--- config.mk ---
export PLATFORM = ihp-sg13g2
export DESIGN_NAME = commit_store_buffer
export DESIGN_NICKNAME = d
export VERILOG_FILES = /design/src/rtl/commit_store_buffer.sv
export SDC_FILE = /design/constraint.sdc
export NUM_CORES = 1
export LEC_CHECK = 0
export BUFFER_PORTS_ARGS = -buffer_cell sg13g2_buf_2
export CORE_ASPECT_RATIO = 0.5
export CORE_MARGIN = 25
export CORE_UTILIZATION = 51
export CTS_CLUSTER_DIAMETER = 200
export DETAILED_ROUTE_END_ITERATION = 8
export GPL_ROUTABILITY_DRIVEN = 0
export HOLD_SLACK_MARGIN = 0.1
export PLACE_DENSITY = 0.8
export SKIP_CTS_REPAIR_TIMING = 1
export SYNTH_ARGS = -nofsm -noshare
export SYNTH_HDL_FRONTEND = slang
export SYNTH_SLANG_ARGS = --single-unit
--- constraint.sdc ---
create_clock -name clock -period 3.55 [get_ports clock]
set_input_delay 0.5325 -clock clock [delete_from_list [all_inputs] [get_ports clock]]
set_output_delay 0.5325 -clock clock [all_outputs]
set_load 0.02 [all_outputs]
--- src/rtl/commit_store_buffer.sv ---
// commit_store_buffer: post-commit store FIFO between the ROB write port and
// data memory. Stores drain in program order through a req/done handshake,
// and the load unit can look up pending stores for conflicts.
// Optional feature macro: STORE_FWD_EN enables word-aligned store-to-load
// forwarding. When it is undefined, ld_hit/ld_data are tied low and every
// address match reports a conflict.
module commit_store_buffer #(
  parameter int DEPTH  = 4,
  parameter int ADDR_W = 32,
  parameter int DATA_W = 32
) (
  input  logic                     clock,
  input  logic                     reset,
  input  logic                     in_valid,
  input  logic [ADDR_W-1:0]        in_addr,
  input  logic [DATA_W-1:0]        in_data,
  input  logic [1:0]               in_type,
  output logic                     in_ready,
  output logic                     mem_req,
  output logic [ADDR_W-1:0]        mem_addr,
  output logic [DATA_W-1:0]        mem_data,
  output logic [1:0]               mem_type,
  input  logic                     mem_done,
  input  logic [ADDR_W-1:0]        ld_addr,
  output logic                     ld_hit,
  output logic [DATA_W-1:0]        ld_data,
  output logic                     ld_conflict,
  output logic                     empty,
  output logic [$clog2(DEPTH):0]   count
);

  localparam int PTR_W = $clog2(DEPTH);
  localparam int CNT_W = PTR_W + 1;

  typedef enum logic {IDLE, REQ} state_t;

  state_t            state;
  state_t            state_nxt;
  logic [PTR_W-1:0]  head;
  logic [PTR_W-1:0]  tail;
  logic              push;
  logic              pop;

  logic [ADDR_W-1:0] addr_mem [DEPTH];
  logic [DATA_W-1:0] data_mem [DEPTH];
  logic [1:0]        type_mem [DEPTH];

  // Acceptance looks only at the registered count, so a full buffer refuses
  // a push even in the cycle it pops.
  assign in_ready = (count < CNT_W'(DEPTH));
  assign push     = in_valid & in_ready;
  assign pop      = (state == REQ) & mem_done;
  assign empty    = (count == '0);

  // Entry storage: written at the tail on an accepted push, never reset.
  always_ff @(posedge clock) begin
    if (push) begin
      addr_mem[tail] <= in_addr;
      data_mem[tail] <= in_data;
      type_mem[tail] <= in_type;
    end
  end

  // Control state: pointers, occupancy and drain FSM register.
  always_ff @(posedge clock or posedge reset) begin
    if (reset) begin
      head  <= '0;
      tail  <= '0;
      count <= '0;
      state <= IDLE;
    end else begin
      state <= state_nxt;
      if (push) tail <= tail + PTR_W'(1);
      if (pop)  head <= head + PTR_W'(1);
      case ({push, pop})
        2'b10:   count <= count + CNT_W'(1);
        2'b01:   count <= count - CNT_W'(1);
        default: count <= count;
      endcase
    end
  end

  // Drain FSM next state: request whenever something is pending, release on
  // done; the IDLE cycle between stores gives mem_req a guaranteed gap.
  always_comb begin
    state_nxt = state;
    case (state)
      IDLE:    if (count != '0) state_nxt = REQ;
      REQ:     if (mem_done)    state_nxt = IDLE;
      default: state_nxt = IDLE;
    endcase
  end

  // Memory port: head entry presented only while requesting, zero otherwise.
  always_comb begin
    mem_req  = (state == REQ);
    mem_addr = '0;
    mem_data = '0;
    mem_type = '0;
    if (state == REQ) begin
      mem_addr = addr_mem[head];
      mem_data = data_mem[head];
      mem_type = type_mem[head];
    end
  end

  logic [PTR_W-1:0] idx;
  logic             match_any;

`ifdef STORE_FWD_EN
  logic              young_word;
  logic [DATA_W-1:0] young_data;

  // Load lookup with forwarding: scan oldest to youngest so the last match
  // wins; only an aligned full-word youngest match can forward.
  always_comb begin
    idx        = '0;
    match_any  = 1'b0;
    young_word = 1'b0;
    young_data = '0;
    for (int i = 0; i < DEPTH; i++) begin
      idx = head + PTR_W'(i);
      if ((CNT_W'(i) < count) &&
          (addr_mem[idx][ADDR_W-1:2] == ld_addr[ADDR_W-1:2])) begin
        match_any  = 1'b1;
        young_word = (type_mem[idx] == 2'b00);
        young_data = data_mem[idx];
      end
    end
    ld_hit      = match_any & young_word & (ld_addr[1:0] == 2'b00);
    ld_data     = ld_hit ? young_data : '0;
    ld_conflict = match_any & ~ld_hit;
  end
`else
  logic unused_ld_lsb;
  assign unused_ld_lsb = ^ld_addr[1:0];

  // Load lookup without forwarding: any word-address match makes the load wait.
  always_comb begin
    idx       = '0;
    match_any = 1'b0;
    for (int i = 0; i < DEPTH; i++) begin
      idx = head + PTR_W'(i);
      if ((CNT_W'(i) < count) &&
          (addr_mem[idx][ADDR_W-1:2] == ld_addr[ADDR_W-1:2])) begin
        match_any = 1'b1;
      end
    end
    ld_hit      = 1'b0;
    ld_data     = '0;
    ld_conflict = match_any;
  end
`endif

`ifndef SYNTHESIS
  // Report committed stores lost because the ROB wrote into a full buffer.
  always @(posedge clock) begin
    if (!reset && in_valid && !in_ready)
      $display("commit_store_buffer: protocol error, store to %0h dropped (buffer full)", in_addr);
  end
`endif

endmodule

==> summary.md, run 1 <==
| Metric | Value |
|---|---|
| Clock Latency Late Sink | `0.27 ns` |
| Rel. slew slack | `74.1%` |
| Ant. Diodes | `0` |
| Xor and xnor area share after synthesis | `4.58%` |
| Share of Yosys cell area claimed by the top area cell type | `44.8%` |
| Number of levels in the clock H-tree | `3` |
| Leading area contributor after synthesis | `dfrbpq_1` |
| Critical path data arrival time | `2.43 ns` |
| Clock tree from TritonCTS | `built` |
| Post-route fraction of the period consumed by the critical path | `83.4%` |
| Number of global-route vias before repair | `11,900` |
| Setup ws final | `0.591 ns` |
| Number of vias in the routed layout | `11,300` |
| Type of the worst min-delay path | `reg2reg` |
| Pwr dens | `475 mW/mm^2` |
| Startpoint kind of the worst setup timing path | `flop` |
| Flip-flop and latch count after synthesis | `272` |
| Number of clock buffers inserted by TritonCTS | `43` |
| Final setup violation count | `0` |
| Post-Synthesis Mean Instance Area | `21.6 sq um` |
| Synthesized-area fraction occupied by and/or/nand/nor cells | `8.19%` |
| Number of antenna violations at the first check in global routing | `0` |
| Syn Inst Count | `1,380` |
| Worst Setup Slack post-DPL | `0.871 ns` |
| Highest attainable clock frequency | `338 MHz` |
| Growth of design area from synthesis to finish | `16.6%` |
| Compound-Gate Fraction of Synth Area | `2.89%` |
| Top post-synthesis cells by area | `dfrbpq_1 45%, mux2_1 24%, mux4_1 7.7%, xnor2_1 4.2%, and2_1 2.1%` |
| Total global-route track usage | `8.97%` |
| Sum of negative setup slack | `0 ns` |
| Total grt overflow | `0` |
| Max VDD drop | `8830 uV` |
| Buffer levels on the longest clock path | `3` |
| Number of I/O port buffers | `172` |
| Netlist cell types | `33` |
| Required time of the worst setup path | `3.02 ns` |
| Clock transition at the registers of the reported paths | `0.02 ns` |
| Measured slew at the worst slew-check pin | `0.650 ns` |
| Proportion of layout cells with a drive suffix above 1 | `13.1%` |
| 1st-pass router iterations | `5` |
| Area of the die | `0.0865 sq mm` |
| DRC | `0` |
| Top FF cell, synth | `dfrbpq_1` |
| Number of DRC markers in iteration 0 | `629` |
| Wire length per cell after detailed routing | `32.8 microns` |
| Post-layout minimum cycle time | `2.96 ns` |
| Floorplan core area | `0.0567 sq mm` |
| Placed cell area | `0.0325 sq mm` |
| Most common library cell in the layout ignoring fill and taps | `mux2_1` |
| Number of tap cells added at floorplan | `0` |
| Worst clock skew | `0.00673 ns` |
| Detailed placement HPWL | `49.0 mm` |
| Die W | `392 microns` |
| Number of nets in the layout | `1,961` |
| Most used cells in the layout excluding fill and tap cells | `394 x mux2_1, 272 x dfrbpq_1, 264 x tiehi` |
| Proportion of synthesized chip area in sequential cells | `44.8%` |
| Multiplexer share of the synthesized area | `32.4%` |
| Clock root cell | `buf_16` |
| Wire length after detailed routing | `61.2 mm` |
| Run status | `finished, final reports clean` |
| Rows | `44` |
| Summed instance area of the synthesized netlist | `0.0298 sq mm` |
| Pins over their fanout limit | `0` |
| Final design area excluding fillers | `0.0347 sq mm` |
| Max Transition Viols Final | `0` |
| Number of warnings reported in the yosys synthesis log | `1` |
| Initial Util | `52.5%` |
| Combinational family with the most area after synthesis | `multiplexers` |
| Critical path class | `reg2out` |
| Antenna Nets Post-Route | `0` |
| Detailed-route vias per instance | `6.06` |
| Total power draw | `16,500 uW` |
| Number of primary I/O pins | `208` |
| Leakage power | `1.61 uW` |
| Endpoints failing hold | `0` |
| Largest net degree at the start of global routing | `9` |
| Max-cap violations | `0` |
| Global-route wire length before repair | `89.9 mm` |
| Final-layout fill cell count | `2,766` |
| Crit end category | `output pin` |
| RSZ-0062 raised after global routing | `false` |
| Die Ht | `221 microns` |
| Number of clock sinks | `272` |
| Crit-path max FO | `8` |
==> path summary, 6_finish.rpt <==
path | start | end | slack [ns] | depth (start not counted)
max | head[0] | mem_type[0] | 0.59 | 8
min | tail[0] | tail[0] | 0.31 | 1
max reg2reg | count[2] | data_mem[2][20] | 1.54 | 6
min reg2reg | tail[0] | tail[0] | 0.31 | 1
max in group asynchronous | reset | tail[0] | 2.86 | 2
min in group asynchronous | reset | tail[1] | 0.67 | 2
==> cell usage after synthesis, drive strengths merged, types with 2 or more instances <==
| cell type | number |
|---|---|
| o21ai | 27 |
| buf | 152 |
| nand3 | 10 |
| and3 | 3 |
| nor4 | 12 |
| and2 | 69 |
| nor3 | 31 |
| a21oi | 26 |
| mux4 | 60 |
| nand3b | 3 |
| nand4 | 28 |
| nor2b | 4 |
| a221oi | 9 |
| nor2 | 72 |
| dfrbpq | 272 |
| xnor2 | 87 |
| a22oi | 23 |
| nand2b | 2 |
| inv | 43 |
| nand2 | 15 |
| xor2 | 7 |
| or4 | 6 |
| mux2 | 405 |
| or2 | 12 |
==> metal layers <==
metal | vias to the layer above | track usage, % | wire (microns)
Metal5 | - | 0 | 126
Metal4 | 10 | 0.242 | 2520
Metal3 | 340 | 13.5 | 24800
Metal2 | 5087 | 23.2 | 33700
Metal1 | 5846 | - | -
==> final cells by class <==
| cell class | count | area, sq um | share of cell area, % |
|---|---|---|---|
| multi-input cells | 911 | 14300 | 41.3 |
| repair buffers | 291 | 2440 | 7.04 |
| clock buffers | 49 | 2220 | 6.41 |
| tie cells | 297 | 2160 | 6.21 |
| inverters | 43 | 234 | 0.675 |
| flip-flops and latches | 272 | 13300 | 38.4 |
==> state kept, by name (all words and copies together), names as in the netlist <==
name	cells
mem_req	1
head	2
tail	2
type_mem	8
addr_mem	128
data_mem	128
count	3
==> stage by stage <==
stage / util [%] / cells / hold WS (ns)
global route: 61.2 / 1863 / 0.319
floorplan: - / 1675 / 0.298
detailed placement: 57.3 / 1814 / 0.293
finish: 61.2 / 1863 / 0.308
global placement: 57.3 / 1814 / 0.292
CTS: 61.2 / 1863 / 0.305
==> critical path: stages, from the launching register on <==
cell and delay, ns:
dfrbpq_1 0.29, buf_2 0.20, buf_1 0.16, buf_1 0.22
buf_1 0.38, buf_1 0.39, mux4_1 0.32, and2_1 0.09
buf_2 0.11
==> logic make-up after synthesis <==
family          count (synthesis)
other cells                     2
buf+inv                       195
simple gates                  267
mux                           465
compound gates                 85
flops                         272
xor+xnor                       94
==> report_power, final <==
group | switching [uW] | internal, uW | total (uW)
clock network | 953 | 2010 | 2960
registers | 691 | 6230 | 6920
logic | 3070 | 3540 | 6610
Power figures use the tool's default switching activity.
==> run 2: changes to the inputs <==
PLACE_DENSITY = 0.83   (was 0.8)
clock period = 2.6 ns   (was 3.55 ns; I/O delays follow)
==> run 2 against run 1 <==
Against the previous run: final cell count increased by 0.54%; clock power up 36%; sequential share of layout area shrank 0.31 points; register-to-register slack got worse by 0.76 ns; count of clock-buffer cells in the layout unchanged; routed wire length increased by 1.0%; die area unchanged; global-route usage hardly changed; total power up 38%; critical path depth grew 2; sequential cell count unchanged; worst hold slack better by 0.0045 ns.
==> summary.md, run 2 (same netlist as run 1, synthesis figures left out) <==
| Metric | Value |
|---|---|
| Number of primary I/O pins | `208 (unchanged)` |
| Final setup violation count | `0 (unchanged)` |
| Post-route fraction of the period consumed by the critical path | `95.3%` |
| Number of clock sinks | `272 (unchanged)` |
| Fin Hold WS | `0.312 ns (was 0.308 ns)` |
| Net switching power | `6510 uW (was 4710 uW)` |
| Growth of design area from synthesis to finish | `17.6% (was 16.6%)` |
| Post-layout minimum cycle time | `2.48 ns` |
| Total grt overflow | `0 (unchanged)` |
| Net switching fraction of the power | `28.7% (was 28.6%)` |
| Area of the die | `0.0865 sq mm (unchanged)` |
| Seq pwr share | `41.8% (was 42.0%)` |
| Die Ht | `221 microns (unchanged)` |
| Measured slew at the worst slew-check pin | `0.707 ns (was 0.650 ns)` |
| Number of antenna violations at the first check in global routing | `0 (unchanged)` |
| Worst stage delay on the critical path | `0.30 ns (was 0.39 ns)` |
| Die W | `392 microns (unchanged)` |
| RSZ-0062 raised after global routing | `false (unchanged)` |
| 1st-pass router iterations | `4 (was 5)` |
| Most used cells in the layout excluding fill and tap cells | `392 x mux2_1, 270 x dfrbpq_1, 264 x tiehi (was 394 x mux2_1, 272 x dfrbpq_1, 264 x tiehi)` |
| Initial Util | `52.5% (unchanged)` |
| Crit-path max FO | `7 (was 8)` |
| Endpoints failing hold | `0 (unchanged)` |
| Flip-flop and latch area | `0.0133 sq mm (about the same)` |
| Chain of cells forming the critical path | `buf_8 -> buf_1 -> mux4_1 -> xor2_1 -> nor4_2 -> nand4_1 -> nor4_2 -> nand4_1 -> nand4_1 -> buf_2 (was buf_2 -> buf_1 -> buf_1 -> buf_1 -> buf_1 -> mux4_1 -> and2_1 -> buf_2)` |
| Most common library cell in the layout ignoring fill and taps | `mux2_1 (unchanged)` |
| Clock root cell | `buf_16 (unchanged)` |
| Buffer levels on the longest clock path | `3 (unchanged)` |
| Highest attainable clock frequency | `404 MHz` |
| Combinational group share of total power | `40.5% (was 40.1%)` |
| Number of clock buffers inserted by TritonCTS | `43 (unchanged)` |
| Number of DRC markers in iteration 0 | `836 (was 629)` |
| Global-route wire length before repair | `90.8 mm (was 89.9 mm)` |
| Clock tree from TritonCTS | `built (unchanged)` |
| Clock transition at the registers of the reported paths | `0.02 ns (about the same)` |
| Number of levels in the clock H-tree | `3 (unchanged)` |
| Detailed placement HPWL | `49.3 mm (was 49.0 mm)` |
| Cells after DPL | `1,820 (was 1,814)` |
| Antenna Nets Post-Route | `0 (unchanged)` |
| Fraction of power consumed by the clock network | `17.7% (was 17.9%)` |
| Leakage power | `1.61 uW (about the same)` |
| Max Transition Viols Final | `0 (unchanged)` |
| Critical-path top delay cell | `mux4_1 (was buf_1)` |
| WHS Path Cells | `1 (unchanged)` |
| Critical path data arrival time | `2.09 ns (was 2.43 ns)` |
| Rows | `44 (unchanged)` |
| Number of nets in the layout | `1,971 (was 1,961)` |
| Rel. slew slack | `71.8% (was 74.1%)` |
| Final-layout fill cell count | `2,720 (was 2,766)` |
| Max VDD drop | `8920 uV (was 8830 uV)` |
| Number of I/O port buffers | `172 (unchanged)` |
| Type of the worst min-delay path | `reg2reg (unchanged)` |
| Wire length after detailed routing | `61.8 mm (was 61.2 mm)` |
| Final standard cell count with taps included and fillers excluded | `1,873 (was 1,863)` |
| Largest net degree at the start of global routing | `9 (unchanged)` |
| Crit end category | `output pin (unchanged)` |
| Critical path class | `reg2out (unchanged)` |
| DRC | `0 (unchanged)` |
| Layout Utilization | `61.7% (was 61.2%)` |
| Number of tap cells added at floorplan | `0 (unchanged)` |
| Clock Latency Late Sink | `0.27 ns (about the same)` |
| Detailed-route vias per instance | `6.08 (was 6.06)` |
| Run status | `finished, final reports clean (unchanged)` |
| Total global-route track usage | `9.01% (was 8.97%)` |
| Startpoint kind of the worst setup timing path | `flop (unchanged)` |
| Floorplan core area | `0.0567 sq mm (unchanged)` |
| Proportion of layout cells with a drive suffix above 1 | `14.9% (was 13.1%)` |
| Most prevalent standard cell on the critical path | `nand4_1 (was buf_1)` |
| R2R depth | `6 (unchanged)` |
| Number of vias in the routed layout | `11,400 (was 11,300)` |
| Max-cap violations | `0 (unchanged)` |
| Pwr dens | `650 mW/mm^2 (was 475 mW/mm^2)` |
| Wire length per cell after detailed routing | `33.0 microns (was 32.8 microns)` |
| Pins over their fanout limit | `0 (unchanged)` |
| Internal Power | `16,200 uW (was 11,800 uW)` |
| Worst clock skew | `0.00518 ns (was 0.00673 ns)` |
| Required time of the worst setup path | `2.21 ns (was 3.02 ns)` |
| Number of global-route vias before repair | `12,000 (was 11,900)` |
| Biggest registers after layout | `addr_mem x128, data_mem x128, type_mem x8 (unchanged)` |
| Ant. Diodes | `0 (unchanged)` |
| Area of the multi-input gates | `0.0143 sq mm (about the same)` |
==> run 2: power groups by stage <==
stage               clock, uW  combinational (uW)  sequential (uW)
floorplan                   0                7370             9090
detailed placement          0                9040             9540
finish                   4030                9200             9500
CTS                      4060                9120             9510
global placement            0                8950             9450
global route             4210                9780             9680
==> run 2: path summary, 6_finish.rpt <==
| path | from | to | slack, ns |
|---|---|---|---|
| setup / recovery | head[0] | ld_conflict | 0.12 |
| hold / removal | tail[0] | tail[0] | 0.31 |
| setup reg to reg | count[2] | addr_mem[0][11] | 0.78 |
| hold reg to reg | tail[0] | tail[0] | 0.31 |
| max in group asynchronous | reset | tail[1] | 2.05 |
| min in group asynchronous | reset | head[0] | 0.52 |
==> run 2: worst max-delay path: cells and delay by family (launching register included) <==
| kind | cells | cell delay [ns] |
|---|---|---|
| xor+xnor | 1 | 0.12 |
| simple gates | 5 | 0.74 |
| flops | 1 | 0.26 |
| buf+inv | 3 | 0.41 |
| mux | 1 | 0.30 |
==> run 2: through the flow <==
| step | setup TNS, ns | area, sq um | power (uW) | setup slack [ns] |
|---|---|---|---|---|
| CTS | -0.0467 | 34900 | 22700 | -0.0467 |
| floorplan | 0 | 31900 | 16500 | 0.874 |
| finish | 0 | 35000 | 22700 | 0.122 |
| global route | 0 | 35000 | 23700 | 0.00600 |
| detailed placement | 0 | 32700 | 18600 | 0.279 |
| global placement | 0 | 32700 | 18400 | 0.299 |
==> run 2: metal layers <==
metal / GRT usage [%] / routed length, microns
Metal4: 0.385 / 2670
Metal2: 24.1 / 35200
Metal5: 0 / 80
Metal3: 12.9 / 23900
==> run 2: cell type report <==
type                            count  share of cell area, %
Clock buffer                       49                   6.35
Inverter                           43                  0.669
Multi-Input combinational cell    911                   40.9
Sequential cell                   272                   38.1
Tie cell                          297                   6.16
Timing Repair Buffer              301                   7.79
